The PDK used here is IHP SG13G2 with a modified .lib file: the timing, capacitance and power values were changed, while the .lef, .gds and wire RC files are unchanged. All results below are for the modified .lib, and differ from what the original PDK gives.

$ cat src/rtl/load_store_unit.sv
// RV32I load/store unit: one memory request at a time over a simple valid/ready bus,
// with lane steering, sign/zero extension, alignment checks and a bus-wait timeout.
module load_store_unit #(
  parameter int unsigned MAX_WAIT = 255
) (
  input  logic        clk,
  input  logic        reset_n,
  input  logic        req_valid,
  output logic        req_ready,
  input  logic        req_store,
  input  logic [2:0]  req_funct3,
  input  logic [31:0] req_address,
  input  logic [31:0] req_wdata,
  output logic        mem_valid,
  input  logic        mem_ready,
  output logic [31:0] mem_address,
  output logic [3:0]  mem_wstrobe,
  output logic [31:0] mem_wdata,
  input  logic [31:0] mem_rdata,
  output logic        done,
  output logic [31:0] load_data,
  output logic        error
);

  typedef enum logic [1:0] {
    IDLE = 2'd0,
    BUS  = 2'd1,
    DONE = 2'd2
  } state_e;

  localparam logic [7:0] LAST_WAIT = 8'(MAX_WAIT - 1);

  function automatic logic request_bad(input logic [2:0] f3, input logic st, input logic [1:0] off);
    logic bad;
    case (f3)
      3'b000:  bad = 1'b0;
      3'b001:  bad = off[0];
      3'b010:  bad = (off != 2'b00);
      3'b100:  bad = st;
      3'b101:  bad = st | off[0];
      default: bad = 1'b1;
    endcase
    return bad;
  endfunction

  function automatic logic [3:0] store_strobe(input logic [2:0] f3, input logic [1:0] off);
    logic [3:0] s;
    case (f3[1:0])
      2'b00:   s = 4'b0001 << off;
      2'b01:   s = 4'b0011 << off;
      2'b10:   s = 4'b1111;
      default: s = 4'b0000;
    endcase
    return s;
  endfunction

  function automatic logic [31:0] store_data(input logic [2:0] f3, input logic [31:0] wd);
    logic [31:0] d;
    case (f3[1:0])
      2'b00:   d = {4{wd[7:0]}};
      2'b01:   d = {2{wd[15:0]}};
      2'b10:   d = wd;
      default: d = 32'h0000_0000;
    endcase
    return d;
  endfunction

  function automatic logic [31:0] extract_load(input logic [31:0] rd, input logic [1:0] off,
                                               input logic [2:0] f3);
    logic [7:0]  b;
    logic [15:0] h;
    logic [31:0] r;
    b = rd[{off, 3'b000} +: 8];
    h = off[1] ? rd[31:16] : rd[15:0];
    case (f3)
      3'b000:  r = {{24{b[7]}}, b};
      3'b001:  r = {{16{h[15]}}, h};
      3'b010:  r = rd;
      3'b100:  r = {24'h00_0000, b};
      3'b101:  r = {16'h0000, h};
      default: r = 32'h0000_0000;
    endcase
    return r;
  endfunction

  state_e      state_q, state_d;
  logic [7:0]  wait_q, wait_d;
  logic [1:0]  off_q, off_d;
  logic [2:0]  funct3_q, funct3_d;
  logic        store_q, store_d;
  logic        mem_valid_q, mem_valid_d;
  logic [31:0] mem_address_q, mem_address_d;
  logic [3:0]  mem_wstrobe_q, mem_wstrobe_d;
  logic [31:0] mem_wdata_q, mem_wdata_d;
  logic        done_q, done_d;
  logic [31:0] load_data_q, load_data_d;
  logic        error_q, error_d;

  // Next-state and registered-output computation
  always_comb begin
    state_d       = state_q;
    wait_d        = wait_q;
    off_d         = off_q;
    funct3_d      = funct3_q;
    store_d       = store_q;
    mem_valid_d   = mem_valid_q;
    mem_address_d = mem_address_q;
    mem_wstrobe_d = mem_wstrobe_q;
    mem_wdata_d   = mem_wdata_q;
    done_d        = done_q;
    load_data_d   = load_data_q;
    error_d       = error_q;
    case (state_q)
      IDLE: begin
        wait_d = 8'd0;
        if (req_valid) begin
          off_d    = req_address[1:0];
          funct3_d = req_funct3;
          store_d  = req_store;
          if (request_bad(req_funct3, req_store, req_address[1:0])) begin
            state_d     = DONE;
            done_d      = 1'b1;
            error_d     = 1'b1;
            load_data_d = 32'h0000_0000;
          end else begin
            state_d       = BUS;
            mem_valid_d   = 1'b1;
            mem_address_d = {req_address[31:2], 2'b00};
            mem_wstrobe_d = req_store ? store_strobe(req_funct3, req_address[1:0]) : 4'b0000;
            mem_wdata_d   = req_store ? store_data(req_funct3, req_wdata) : 32'h0000_0000;
          end
        end else begin
          state_d = IDLE;
        end
      end
      BUS: begin
        // A response on the same edge the wait budget runs out still wins.
        if (mem_ready || (wait_q == LAST_WAIT)) begin
          state_d       = DONE;
          done_d        = 1'b1;
          error_d       = ~mem_ready;
          load_data_d   = (mem_ready && !store_q) ? extract_load(mem_rdata, off_q, funct3_q)
                                                  : 32'h0000_0000;
          wait_d        = 8'd0;
          mem_valid_d   = 1'b0;
          mem_address_d = 32'h0000_0000;
          mem_wstrobe_d = 4'b0000;
          mem_wdata_d   = 32'h0000_0000;
        end else begin
          wait_d = wait_q + 8'd1;
        end
      end
      DONE: begin
        done_d  = 1'b0;
        state_d = IDLE;
      end
      default: begin
        state_d     = IDLE;
        done_d      = 1'b0;
        mem_valid_d = 1'b0;
      end
    endcase
  end

  // State and output registers
  always_ff @(posedge clk or negedge reset_n) begin
    if (!reset_n) begin
      state_q       <= IDLE;
      wait_q        <= 8'd0;
      off_q         <= 2'b00;
      funct3_q      <= 3'b000;
      store_q       <= 1'b0;
      mem_valid_q   <= 1'b0;
      mem_address_q <= 32'h0000_0000;
      mem_wstrobe_q <= 4'b0000;
      mem_wdata_q   <= 32'h0000_0000;
      done_q        <= 1'b0;
      load_data_q   <= 32'h0000_0000;
      error_q       <= 1'b0;
    end else begin
      state_q       <= state_d;
      wait_q        <= wait_d;
      off_q         <= off_d;
      funct3_q      <= funct3_d;
      store_q       <= store_d;
      mem_valid_q   <= mem_valid_d;
      mem_address_q <= mem_address_d;
      mem_wstrobe_q <= mem_wstrobe_d;
      mem_wdata_q   <= mem_wdata_d;
      done_q        <= done_d;
      load_data_q   <= load_data_d;
      error_q       <= error_d;
    end
  end

  assign req_ready   = (state_q == IDLE);
  assign mem_valid   = mem_valid_q;
  assign mem_address = mem_address_q;
  assign mem_wstrobe = mem_wstrobe_q;
  assign mem_wdata   = mem_wdata_q;
  assign done        = done_q;
  assign load_data   = load_data_q;
  assign error       = error_q;

endmodule
$ cat config.mk
export PLATFORM = ihp-sg13g2
export DESIGN_NAME = load_store_unit
export DESIGN_NICKNAME = d
export VERILOG_FILES = /design/src/rtl/load_store_unit.sv
export SDC_FILE = /design/constraint.sdc
export NUM_CORES = 1
export LEC_CHECK = 0
export BUFFER_PORTS_ARGS = -buffer_cell sg13g2_buf_2
export CAP_MARGIN = 20
export CELL_PAD_IN_SITES_DETAIL_PLACEMENT = 1
export CELL_PAD_IN_SITES_GLOBAL_PLACEMENT = 1
export CORE_MARGIN = 20
export CORE_UTILIZATION = 44
export CTS_CLUSTER_DIAMETER = 50
export DETAILED_ROUTE_END_ITERATION = 6
export LIB_FILES = /design/modified/sg13g2_stdcell_typ_1p20V_25C.lib
export PLACE_DENSITY = 0.94
export RECOVER_POWER = 50
export SLEW_MARGIN = 40
export SYNTH_ARGS = -nofsm -noshare
export SYNTH_HDL_FRONTEND = slang
export SYNTH_SLANG_ARGS = --single-unit
$ cat constraint.sdc
create_clock -name clk -period 7.75 [get_ports clk]
set_input_delay 1.9375 -clock clk [delete_from_list [all_inputs] [get_ports clk]]
set_output_delay 1.9375 -clock clk [all_outputs]
set_load 0.1 [all_outputs]
$ cat ihp-sg13g2_excerpts/config.mk
# From ihp-sg13g2/config.mk (excerpt)
# The design's config.mk overrides what is set with ?=.
export DONT_USE_CELLS += \
sg13g2_lgcp_1 \
sg13g2_sighold \
sg13g2_slgcp_1 \
sg13g2_dfrbp_2
export IO_PLACER_V ?= Metal2
export IO_PLACER_H ?= Metal3
export CORE_MARGIN ?= 17.5
export PLACE_DENSITY ?= 0.65
export MIN_ROUTING_LAYER    ?= Metal2
export MAX_ROUTING_LAYER    ?= Metal5
$ cat ihp-sg13g2_excerpts/tech.lef
# From ihp-sg13g2/lef/sg13g2_tech.lef (excerpt)
LAYER Metal1
  TYPE ROUTING ;
  DIRECTION HORIZONTAL ;
  PITCH 0.42 ;
  WIDTH 0.16 ;
END Metal1
LAYER Metal2
  TYPE ROUTING ;
  DIRECTION VERTICAL ;
  PITCH 0.48 ;
  WIDTH 0.20 ;
END Metal2
LAYER Metal3
  TYPE ROUTING ;
  DIRECTION HORIZONTAL ;
  PITCH 0.42 ;
  WIDTH 0.20 ;
END Metal3
LAYER Metal4
  TYPE ROUTING ;
  DIRECTION VERTICAL ;
  PITCH 0.48 ;
  WIDTH 0.20 ;
END Metal4
LAYER Metal5
  TYPE ROUTING ;
  DIRECTION HORIZONTAL ;
  PITCH 0.42 ;
  WIDTH 0.20 ;
END Metal5
# From ihp-sg13g2/lef/sg13g2_stdcell.lef (excerpt)
SITE CoreSite
  CLASS CORE ;
  SIZE 0.48 BY 3.78 ;
END CoreSite
$ cat ihp-sg13g2_excerpts/setRC.tcl
# From ihp-sg13g2/setRC.tcl (excerpt)
# kohm/um and pF/um, for estimates until the routed wires are extracted.
set_layer_rc -layer Metal2 -resistance 2.53519E-03 -capacitance 1.69121E-04
set_layer_rc -layer Metal3 -resistance 1.54329E-03 -capacitance 1.82832E-04
set_layer_rc -layer Metal4 -resistance 6.31424E-04 -capacitance 1.66454E-04
set_layer_rc -layer Metal5 -resistance 6.84051E-04 -capacitance 8.57431E-05
set_wire_rc -signal -resistance 2.07259E-03 -capacitance 1.73072E-04
set_wire_rc -clock -resistance 2.48603E-03 -capacitance 1.44812E-04
$ cat ihp-sg13g2_excerpts/modified/cells.lib
/* modified .lib: these are not the original PDK's values */
/* An excerpt, not the whole library; the values are the modified ones that the flow read. Cells:
   for some kinds of gate, the type with the most total area after synthesis. It also covers part of
   the worst setup path after layout. Delay tables are given for some arcs of that path, cut to the
   rows and columns near its slews and loads. Where several tables fit an arc's edges, the slowest
   sets its delay; tables that set no delay on this path are left out. Further tables are examples,
   with their first few index points only. Other cells, attributes and tables are omitted. */
/* /design/modified/sg13g2_stdcell_typ_1p20V_25C.lib (modified) */
library (sg13g2_stdcell_typ_1p20V_25C) {
  delay_model : table_lookup;
  capacitive_load_unit (1,pf);
  leakage_power_unit : "1pW";
  time_unit : "1ns";
  voltage_unit : "1V";
  nom_voltage : 1.2;
  power_lut_template (POWER_7x7ds1) {
    variable_1 : input_transition_time;
    variable_2 : total_output_net_capacitance;
  }
  lu_table_template (TIMING_DELAY_7x7ds1) {
    variable_1 : input_net_transition;
    variable_2 : total_output_net_capacitance;
  }
  power_lut_template (passive_POWER_7x1ds1) {
    variable_1 : input_transition_time;
  }
  cell (sg13g2_a21oi_1) {
    area : 9.072;
    cell_leakage_power : 77.8444;
    pin (Y) {
      direction : "output";
      function : "!((A1*A2)+B1)";
    }
    pin (A1) {
      direction : "input";
      capacitance : 0.00259197;
      rise_capacitance : 0.00256789;
      fall_capacitance : 0.00261605;
    }
    pin (A2) {
      direction : "input";
      capacitance : 0.00262256;
      rise_capacitance : 0.00266241;
      fall_capacitance : 0.00258272;
    }
    pin (B1) {
      direction : "input";
      capacitance : 0.00247533;
      rise_capacitance : 0.00253597;
      fall_capacitance : 0.0024147;
    }
  }
  cell (sg13g2_a221oi_1) {
    area : 14.5152;
    pin (Y) {
      direction : "output";
      function : "!((A1*A2)+(B1*B2)+C1)";
      timing () {
        related_pin : "B1";
        timing_sense : negative_unate;
        timing_type : combinational;
        when : "(A1 * !A2 * B2 * !C1)";
        cell_rise (TIMING_DELAY_7x7ds1) {
          index_1 ("0.0966, 0.174");
          index_2 ("0.039, 0.0648");
          values ( \
            "0.672948, 1.00322", \
            "0.711103, 1.04189" \
          );
        }
      }
      timing () {
        related_pin : "B2";
        timing_sense : negative_unate;
        timing_type : combinational;
        when : "(A1 * !A2 * B1 * !C1)";
        cell_rise (TIMING_DELAY_7x7ds1) {
          index_1 ("0.0966, 0.174, 0.3294, 0.6408");
          index_2 ("0.001, 0.0234, 0.039");
          values ( \
            "0.197587, 0.489505, 0.689005", \
            "0.228359, 0.528294, 0.728036", \
            "0.275586, 0.603184, 0.806592", \
            "0.340387, 0.733845, 0.954077" \
          );
        }
      }
    }
    pin (A1) {
      direction : "input";
      capacitance : 0.00255123;
      rise_capacitance : 0.00252947;
      fall_capacitance : 0.00257299;
    }
    pin (A2) {
      direction : "input";
      capacitance : 0.00258212;
      rise_capacitance : 0.00262365;
      fall_capacitance : 0.0025406;
    }
    pin (B1) {
      direction : "input";
      capacitance : 0.0025151;
      rise_capacitance : 0.00250794;
      fall_capacitance : 0.00252225;
    }
    pin (B2) {
      direction : "input";
      capacitance : 0.00259771;
      rise_capacitance : 0.00265331;
      fall_capacitance : 0.00254211;
    }
    pin (C1) {
      direction : "input";
      capacitance : 0.00245607;
      rise_capacitance : 0.0025227;
      fall_capacitance : 0.00238945;
    }
  }
  cell (sg13g2_and2_1) {
    area : 9.072;
    cell_leakage_power : 154.123;
    pin (X) {
      direction : "output";
      function : "(A*B)";
      timing () {
        related_pin : "A";
        timing_sense : positive_unate;
        timing_type : combinational;
        cell_rise (TIMING_DELAY_7x7ds1) {
          index_1 ("0.0186, 0.0966");
          index_2 ("0.001, 0.0234");
          values ( \
            "0.119998, 0.244498", \
            "0.178262, 0.304523" \
          );
        }
      }
    }
    pin (A) {
      direction : "input";
      capacitance : 0.00284767;
      rise_capacitance : 0.00284969;
      fall_capacitance : 0.00284563;
    }
    pin (B) {
      direction : "input";
      capacitance : 0.00284045;
      rise_capacitance : 0.00290024;
      fall_capacitance : 0.00278067;
    }
  }
  cell (sg13g2_buf_1) {
    area : 7.2576;
    pin (X) {
      direction : "output";
      function : "A";
      timing () {
        related_pin : "A";
        timing_sense : positive_unate;
        timing_type : combinational;
        cell_rise (TIMING_DELAY_7x7ds1) {
          index_1 ("0.174, 0.3294, 0.6408, 1.263");
          index_2 ("0.0234, 0.039, 0.0648");
          values ( \
            "0.298863, 0.3751, 0.500988", \
            "0.354732, 0.430825, 0.556145", \
            "0.435764, 0.511205, 0.636365", \
            "0.551551, 0.626855, 0.751016" \
          );
        }
        cell_fall (TIMING_DELAY_7x7ds1) {
          index_1 ("0.0186, 0.0966, 0.174");
          index_2 ("0.0234, 0.039");
          values ( \
            "0.188809, 0.249855", \
            "0.248738, 0.309899", \
            "0.286062, 0.347413" \
          );
        }
      }
    }
    pin (A) {
      direction : "input";
      capacitance : 0.00258026;
      rise_capacitance : 0.00261371;
      fall_capacitance : 0.00254682;
    }
  }
  cell (sg13g2_buf_8) {
    area : 23.5872;
    cell_leakage_power : 706.544;
    pin (X) {
      direction : "output";
      function : "A";
    }
    pin (A) {
      direction : "input";
      capacitance : 0.00976499;
      rise_capacitance : 0.00992809;
      fall_capacitance : 0.0096019;
    }
  }
  cell (sg13g2_dfrbpq_1) {
    area : 48.9888;
    cell_leakage_power : 306.31;
    pin (Q) {
      direction : "output";
      function : "IQ";
      timing () {
        related_pin : "CLK";
        timing_sense : non_unate;
        timing_type : rising_edge;
        cell_rise (TIMING_DELAY_7x7ds1) {
          index_1 ("0.0186, 0.0966, 0.174");
          index_2 ("0.001, 0.0234");
          values ( \
            "0.212584, 0.301316", \
            "0.263681, 0.353195", \
            "0.298591, 0.38794" \
          );
        }
      }
    }
    pin (CLK) {
      direction : "input";
      capacitance : 0.00252041;
      rise_capacitance : 0.00270211;
      fall_capacitance : 0.00230842;
      internal_power () {
        rise_power (passive_POWER_7x1ds1) {
          index_1 ("0.0186, 0.0966");
          values ( \
            "0.00983165, 0.00948784" \
          );
        }
      }
    }
    pin (D) {
      direction : "input";
      capacitance : 0.00129185;
      rise_capacitance : 0.00128267;
      fall_capacitance : 0.00130105;
    }
    pin (RESET_B) {
      direction : "input";
      capacitance : 0.00462886;
      rise_capacitance : 0.0046379;
      fall_capacitance : 0.00462133;
    }
    ff (IQ,IQN) {
      clear : "RESET_B'";
      clocked_on : "CLK";
      next_state : "D";
    }
  }
  cell (sg13g2_inv_1) {
    area : 5.4432;
    cell_leakage_power : 56.7029;
    pin (Y) {
      direction : "output";
      function : "!(A)";
      timing () {
        related_pin : "A";
        timing_sense : negative_unate;
        timing_type : combinational;
        cell_rise (TIMING_DELAY_7x7ds1) {
          index_1 ("0.0186, 0.0966, 0.174");
          index_2 ("0.001, 0.0234");
          values ( \
            "0.0191252, 0.0789541", \
            "0.0370451, 0.118462", \
            "0.0459971, 0.149758" \
          );
        }
      }
    }
    pin (A) {
      direction : "input";
      capacitance : 0.00249468;
      rise_capacitance : 0.0025397;
      fall_capacitance : 0.00244967;
    }
  }
  cell (sg13g2_mux2_1) {
    area : 18.144;
    cell_leakage_power : 177.364;
    pin (X) {
      direction : "output";
      function : "(!S*A0)+(S*A1)";
      timing () {
        related_pin : "A0";
        timing_sense : positive_unate;
        timing_type : combinational;
        cell_rise (TIMING_DELAY_7x7ds1) {
          index_1 ("0.0186, 0.0966");
          index_2 ("0.001, 0.0234");
          values ( \
            "0.111978, 0.212073", \
            "0.162314, 0.262881" \
          );
        }
      }
      internal_power () {
        related_pin : "S";
        rise_power (POWER_7x7ds1) {
          index_1 ("0.0186, 0.0966");
          index_2 ("0.001, 0.0234, 0.039");
          values ( \
            "0.00726142, 0.0075659, 0.0075879", \
            "0.00718834, 0.00747738, 0.0075241" \
          );
        }
      }
    }
    pin (A0) {
      direction : "input";
      capacitance : 0.00250249;
      rise_capacitance : 0.00254071;
      fall_capacitance : 0.00246427;
    }
    pin (A1) {
      direction : "input";
      capacitance : 0.00259615;
      rise_capacitance : 0.00263421;
      fall_capacitance : 0.00255809;
    }
    pin (S) {
      direction : "input";
      capacitance : 0.00454528;
      rise_capacitance : 0.00458693;
      fall_capacitance : 0.00450363;
    }
  }
  cell (sg13g2_nand2_1) {
    area : 7.2576;
    cell_leakage_power : 71.4961;
    pin (Y) {
      direction : "output";
      function : "!(A*B)";
      timing () {
        related_pin : "A";
        timing_sense : negative_unate;
        timing_type : combinational;
        cell_rise (TIMING_DELAY_7x7ds1) {
          index_1 ("0.0186, 0.0966, 0.174");
          index_2 ("0.001, 0.0234, 0.039");
          values ( \
            "0.0399837, 0.152874, 0.228969", \
            "0.0769219, 0.227943, 0.306752", \
            "0.0953556, 0.287422, 0.375644" \
          );
        }
      }
    }
    pin (A) {
      direction : "input";
      capacitance : 0.00300137;
      rise_capacitance : 0.00304475;
      fall_capacitance : 0.00295799;
    }
    pin (B) {
      direction : "input";
      capacitance : 0.00309724;
      rise_capacitance : 0.00321987;
      fall_capacitance : 0.00297461;
    }
  }
  cell (sg13g2_nor2_1) {
    area : 7.2576;
    cell_leakage_power : 52.2418;
    pin (Y) {
      direction : "output";
      function : "!(A+B)";
      timing () {
        related_pin : "A";
        timing_sense : negative_unate;
        timing_type : combinational;
        cell_rise (TIMING_DELAY_7x7ds1) {
          index_1 ("0.0186, 0.0966");
          index_2 ("0.001, 0.0234");
          values ( \
            "0.0725699, 0.299146", \
            "0.113506, 0.352989" \
          );
        }
      }
    }
    pin (A) {
      direction : "input";
      capacitance : 0.00337515;
      rise_capacitance : 0.00334352;
      fall_capacitance : 0.00340679;
    }
    pin (B) {
      direction : "input";
      capacitance : 0.00324016;
      rise_capacitance : 0.00332197;
      fall_capacitance : 0.00315833;
    }
  }
  cell (sg13g2_o21ai_1) {
    area : 9.072;
    cell_leakage_power : 143.103;
    pin (Y) {
      direction : "output";
      function : "!((A1+A2)*B1)";
      timing () {
        related_pin : "A2";
        timing_sense : negative_unate;
        timing_type : combinational;
        cell_fall (TIMING_DELAY_7x7ds1) {
          index_1 ("0.174, 0.3294, 0.6408");
          index_2 ("0.001, 0.0234");
          values ( \
            "0.133983, 0.351821", \
            "0.160737, 0.434692", \
            "0.188511, 0.559687" \
          );
        }
      }
      internal_power () {
        related_pin : "B1";
        rise_power (POWER_7x7ds1) {
          index_1 ("0.0186, 0.0966, 0.174");
          index_2 ("0.001, 0.0234, 0.039");
          values ( \
            "0.00101842, 0.00132726, 0.00132267", \
            "0.000926194, 0.00118532, 0.00120876", \
            "0.00101536, 0.00109833, 0.00118033" \
          );
        }
      }
    }
    pin (A1) {
      direction : "input";
      capacitance : 0.00360756;
      rise_capacitance : 0.00370667;
      fall_capacitance : 0.00350844;
    }
    pin (A2) {
      direction : "input";
      capacitance : 0.00357444;
      rise_capacitance : 0.00377447;
      fall_capacitance : 0.00337442;
    }
    pin (B1) {
      direction : "input";
      capacitance : 0.0034343;
      rise_capacitance : 0.00353059;
      fall_capacitance : 0.00333801;
    }
  }
  cell (sg13g2_or4_1) {
    area : 14.5152;
    cell_leakage_power : 125.35;
    pin (X) {
      direction : "output";
      function : "(A+B+C+D)";
      timing () {
        related_pin : "A";
        timing_sense : positive_unate;
        timing_type : combinational;
        cell_rise (TIMING_DELAY_7x7ds1) {
          index_1 ("0.0186, 0.0966");
          index_2 ("0.001, 0.0234, 0.039");
          values ( \
            "0.114159, 0.231853, 0.306525", \
            "0.186965, 0.304399, 0.379097" \
          );
        }
      }
    }
    pin (A) {
      direction : "input";
      capacitance : 0.00295015;
      rise_capacitance : 0.00296516;
      fall_capacitance : 0.00293514;
    }
    pin (B) {
      direction : "input";
      capacitance : 0.00284675;
      rise_capacitance : 0.00288676;
      fall_capacitance : 0.00280675;
    }
    pin (C) {
      direction : "input";
      capacitance : 0.0028094;
      rise_capacitance : 0.00286752;
      fall_capacitance : 0.0027513;
    }
    pin (D) {
      direction : "input";
      capacitance : 0.00271581;
      rise_capacitance : 0.00283469;
      fall_capacitance : 0.00259693;
    }
  }
  cell (sg13g2_tielo) {
    area : 7.2576;
    cell_leakage_power : 70.5746;
    pin (L_LO) {
      direction : "output";
      function : "0";
    }
  }
  cell (sg13g2_xnor2_1) {
    area : 14.5152;
    cell_leakage_power : 120.756;
    pin (Y) {
      direction : "output";
      function : "!(A^B)";
      timing () {
        related_pin : "A";
        timing_sense : non_unate;
        timing_type : combinational;
        cell_rise (TIMING_DELAY_7x7ds1) {
          index_1 ("0.0186, 0.0966");
          index_2 ("0.001, 0.0234, 0.039");
          values ( \
            "0.0875777, 0.300128, 0.444919", \
            "0.13192, 0.351919, 0.497295" \
          );
        }
      }
    }
    pin (A) {
      direction : "input";
      capacitance : 0.00505961;
      rise_capacitance : 0.00508948;
      fall_capacitance : 0.00502974;
    }
    pin (B) {
      direction : "input";
      capacitance : 0.00457948;
      rise_capacitance : 0.00459865;
      fall_capacitance : 0.00456031;
    }
  }
}
(results with the modified .lib)
**The excerpt's cells in the synthesized netlist**

Cells by type:

| library cell | number | area of all instances (sq um) |
|---|---|---|
| dfrbpq_1 | 117 | 5731.7 |
| mux2_1 | 47 | 852.8 |
| o21ai_1 | 75 | 680.4 |
| a21oi_1 | 54 | 489.9 |
| nand2_1 | 67 | 486.3 |
| inv_1 | 49 | 266.7 |
| buf_8 | 9 | 212.3 |
| buf_1 | 23 | 166.9 |
| nor2_1 | 20 | 145.2 |
| a221oi_1 | 2 | 29.0 |
| xnor2_1 | 2 | 29.0 |
| and2_1 | 2 | 18.1 |
| or4_1 | 1 | 14.5 |
| tielo | 1 | 7.3 |
| other types (20) | 116 | 1312.7 |
| total | 585 | 10442.7 |

**Worst setup path after layout, arc by arc**

Loads are pin plus wire capacitance. Wire resistance can move a delay away from a plain table lookup.

- Path type: input to register
- Input arrival: 1.9375 ns

Arc by arc:

| library cell | timing arc | edges | input wire delay (ns) | input slew (ns) | output load (pF) | arc delay (ns) | output arrival (ns) |
|---|---|---|---|---|---|---|---|
| buf_1 | A -> X | fall -> fall | 0.0000 | 0.0001 | 0.0364 | 0.2251 | 2.1626 |
| a221oi_1 | B2 -> Y | fall -> rise | 0.0002 | 0.2057 | 0.0147 | 0.4245 | 2.5873 |
| o21ai_1 | A2 -> Y | rise -> fall | 0.0001 | 0.3758 | 0.0073 | 0.2457 | 2.8332 |
| a221oi_1 | B1 -> Y | fall -> rise | 0.0001 | 0.1656 | 0.0463 | 0.7995 | 3.6328 |
| buf_1 | A -> X | rise -> rise | 0.0014 | 0.9017 | 0.0353 | 0.5417 | 4.1759 |
| buf_1 | A -> X | rise -> rise | 0.0005 | 0.2713 | 0.0299 | 0.3654 | 4.5419 |
| buf_1 | A -> X | rise -> rise | 0.0003 | 0.2256 | 0.0427 | 0.4114 | 4.9536 |
| o21ai_1 | A2 -> Y | rise -> fall | 0.0004 | 0.3140 | 0.0086 | 0.2486 | 5.2025 |

- Data arrival time: 5.2027 ns
- Data required time: 8.2935 ns
- Path slack: 3.0908 ns

(results with the modified .lib)
==> impl_metrics.tcl <==
set metrics [dict create \
    drive_gt1_share_pct 26.6 \
    drv_fanout 1 \
    overflow 0 \
    hold_class "reg -> reg" \
    worstMarginPinSlew_ps 962 \
    die_x_um 194 \
    maxSlewViolCount 0 \
    min_period_ps 4660 \
    post_cts_resized 0 \
    numCtsBuffers 49 \
    setup_viol 0 \
    endpoint_kind "register" \
    yosys_register_bits 117 \
    slew_headroom_pct 61.6 \
    gr-usage-all-layers_pct 10.2 \
    violations "max-fanout violations" \
    fmax_mhz 215 \
    critPathKind "in -> reg" \
    final_antenna_net_count 0 \
    path_clk_slew_ps 40 \
    antenna_cells 0 \
    final_nets 966 \
    p_leak_nw 666 \
    drt_wl_total_mm 28.7 \
    start_util_pct 45.0 \
    grt_max_degree 17 \
    ys_seq_area_share_pct 54.9 \
    rows 40 \
    tap_cells 0 \
    fillers 1525 \
    outcome "finished with violations" \
    fin_crit_sh_pct 60.1 \
    cts_root_buf "buf_8" \
    tritoncts "built" \
    cp.arrival_ps 5200 \
    clk-insertion-delay-late_ps 770 \
    syn_area_mm2 0.0104 \
    place_area_mm2 0.0122 \
    synth_cells 585 \
    rsz0062_at_grt "no" \
    io_buffers 205 \
    num_io_pins 208 \
    area_growth_pct 31.5 \
    cp_max_fo 8 \
    syn_avg_cell_area_um2 17.9 \
    fp.dieH_um 194 \
    setup_tns_ps 0 \
    hold_buffers 0 \
    p_per_area_mw_per_mm2 182 \
    die_area_mm2 0.0377 \
    yosysWarnings 1 \
    synth_cell_type_count 34 \
    coreArea_mm2 0.0232 \
    drv_cap 0 \
    startpoint_type "input pin" \
    drt-pass1-iter-count 5 \
    wire_per_inst_um 33.0 \
    grt_pass1_vias 5695 \
    worst_clock_skew_ps 23.3 \
    cts.path.max_buffers 3 \
    drt_iter0_drc 353 \
    cts_setup_buffers 0 \
    ir_worst_vdd_mv 2.09 \
    r2r_slack_ps 4010 \
    hpwl_mm 21.7 \
    hold_violations 0 \
    antenna_found_initial 0 \
    stdcell_area_mm2 0.0137 \
    required_ps 8290 \
    viasPerCell 6.03 \
    cts_max_level 5 \
    vias 5253 \
    grt_pass1_wl_mm 42.4 \
    clkSinkCount 117 \
    remaining_drc_errors 0 \
    finalWeightedCongestion 0.601 \
]
==> metal layers <==
| metal | part of all wire [%] | track usage [%] | wire, um | vias up |
|---|---|---|---|---|
| Metal5 | 0.0070 | 0 | 2 | - |
| Metal4 | 2.7 | 0.227 | 788 | 2 |
| Metal3 | 44 | 16.1 | 12800 | 125 |
| Metal2 | 53 | 25.5 | 15200 | 2473 |
| Metal1 | - | - | - | 2653 |
==> logic make-up (layout without fill, tap and decap cells) <==
kind of cell	count (synthesis)	count (layout)	synth area share, %
other	1	2	0.0695
AOI/OAI and AO/OA	177	177	16.7
buffers and inverters	93	378	8.11
xor gates and xnor gates	4	4	0.556
muxes	47	47	8.17
DFF	117	117	54.9
and+or+nand+nor	146	146	11.6
==> final timing paths <==
check                              start              end  depth (start not counted)
max reg2reg                    wait_q[2]  mem_address[30]                          7
min                                error            error                          2
min in group asynchronous        reset_n  mem_address[26]                          1
min reg2reg                        error            error                          2
max                        req_funct3[0]  mem_address[30]                          8
max in group asynchronous        reset_n     load_data[0]                          5
==> through the flow <==
step           std cells  utilization, %  hold WS [ps]  worst slack (ps)  power [mW]
2_1_floorplan        586               -           420              3950        1.55
3_3_place_gp         811            52.6           370              2600        1.71
3_5_place_dp         811            52.6           395              2460        1.73
4_1_cts              871            59.4           410              3180        2.51
5_1_grt              871            59.1           445              2770        2.59
6_report             871            59.1           401              3090        2.50
==> worst max-delay path: stages <==
cell and delay (ps):
buf_1 230, a221oi_1 420, o21ai_1 250, a221oi_1 800, buf_1 540, buf_1 370, buf_1 410, o21ai_1 250
==> cell usage in the layout (no fill, tap or decap), drive strengths merged, types with 7 or more instances in the layout <==
| cell type | n |
|---|---|
| buf | 328 |
| dfrbpq | 117 |
| o21ai | 75 |
| nand2 | 68 |
| a21oi | 55 |
| inv | 50 |
| mux2 | 47 |
| a22oi | 25 |
| nand2b | 24 |
| nor2 | 21 |
| a21o | 20 |
| nand3 | 12 |
| nor2b | 7 |
==> registers in the layout, indices dropped and copies added, names as in the netlist <==
name / count
mem_wstrobe: 4
wait_q: 8
mem_address: 30
error: 1
load_data: 32
off_q: 2
funct3_q: 3
store_q: 1
mem_wdata: 32
done: 1
state_q: 2
mem_valid: 1
==> synthesized netlist by cell type (all sizes together) <==
library cell,number,area (um2)
nand2,68,497
mux2,47,853
nor2b,7,63.5
buf,43,562
nand4,2,21.8
o21ai,75,680
nand3b,1,12.7
or4,1,14.5
xnor2,2,29.0
nor2,21,156
a21o,20,254
and2,2,18.1
nor3,5,52.6
a221oi,2,29.0
tielo,1,7.26
dfrbpq,117,5730
a22oi,25,271
or3,1,12.7
nor4,1,21.8
or2,1,9.07
a21oi,55,504
xor2,2,29.0
nand3,12,109
nand2b,24,218
inv,50,285
==> power by group <==
group	switching, mW	total (mW)	internal, mW
clock	0.248	0.777	0.529
combinational	0.620	0.766	0.146
sequential	0.0617	0.954	0.892
total	0.930	2.50	1.57
==> area by class of cell <==
| type | count | area [um2] | area share, % |
|---|---|---|---|
| clock buffers | 60 | 1580 | 11.5 |
| inverters | 50 | 285 | 2.07 |
| multi-input cells | 374 | 3840 | 28.0 |
| flip-flops and latches | 117 | 5730 | 41.7 |
| tie cells | 2 | 14.5 | 0.106 |
| repair buffers | 268 | 2270 | 16.5 |
Power figures use the tool's default switching activity.
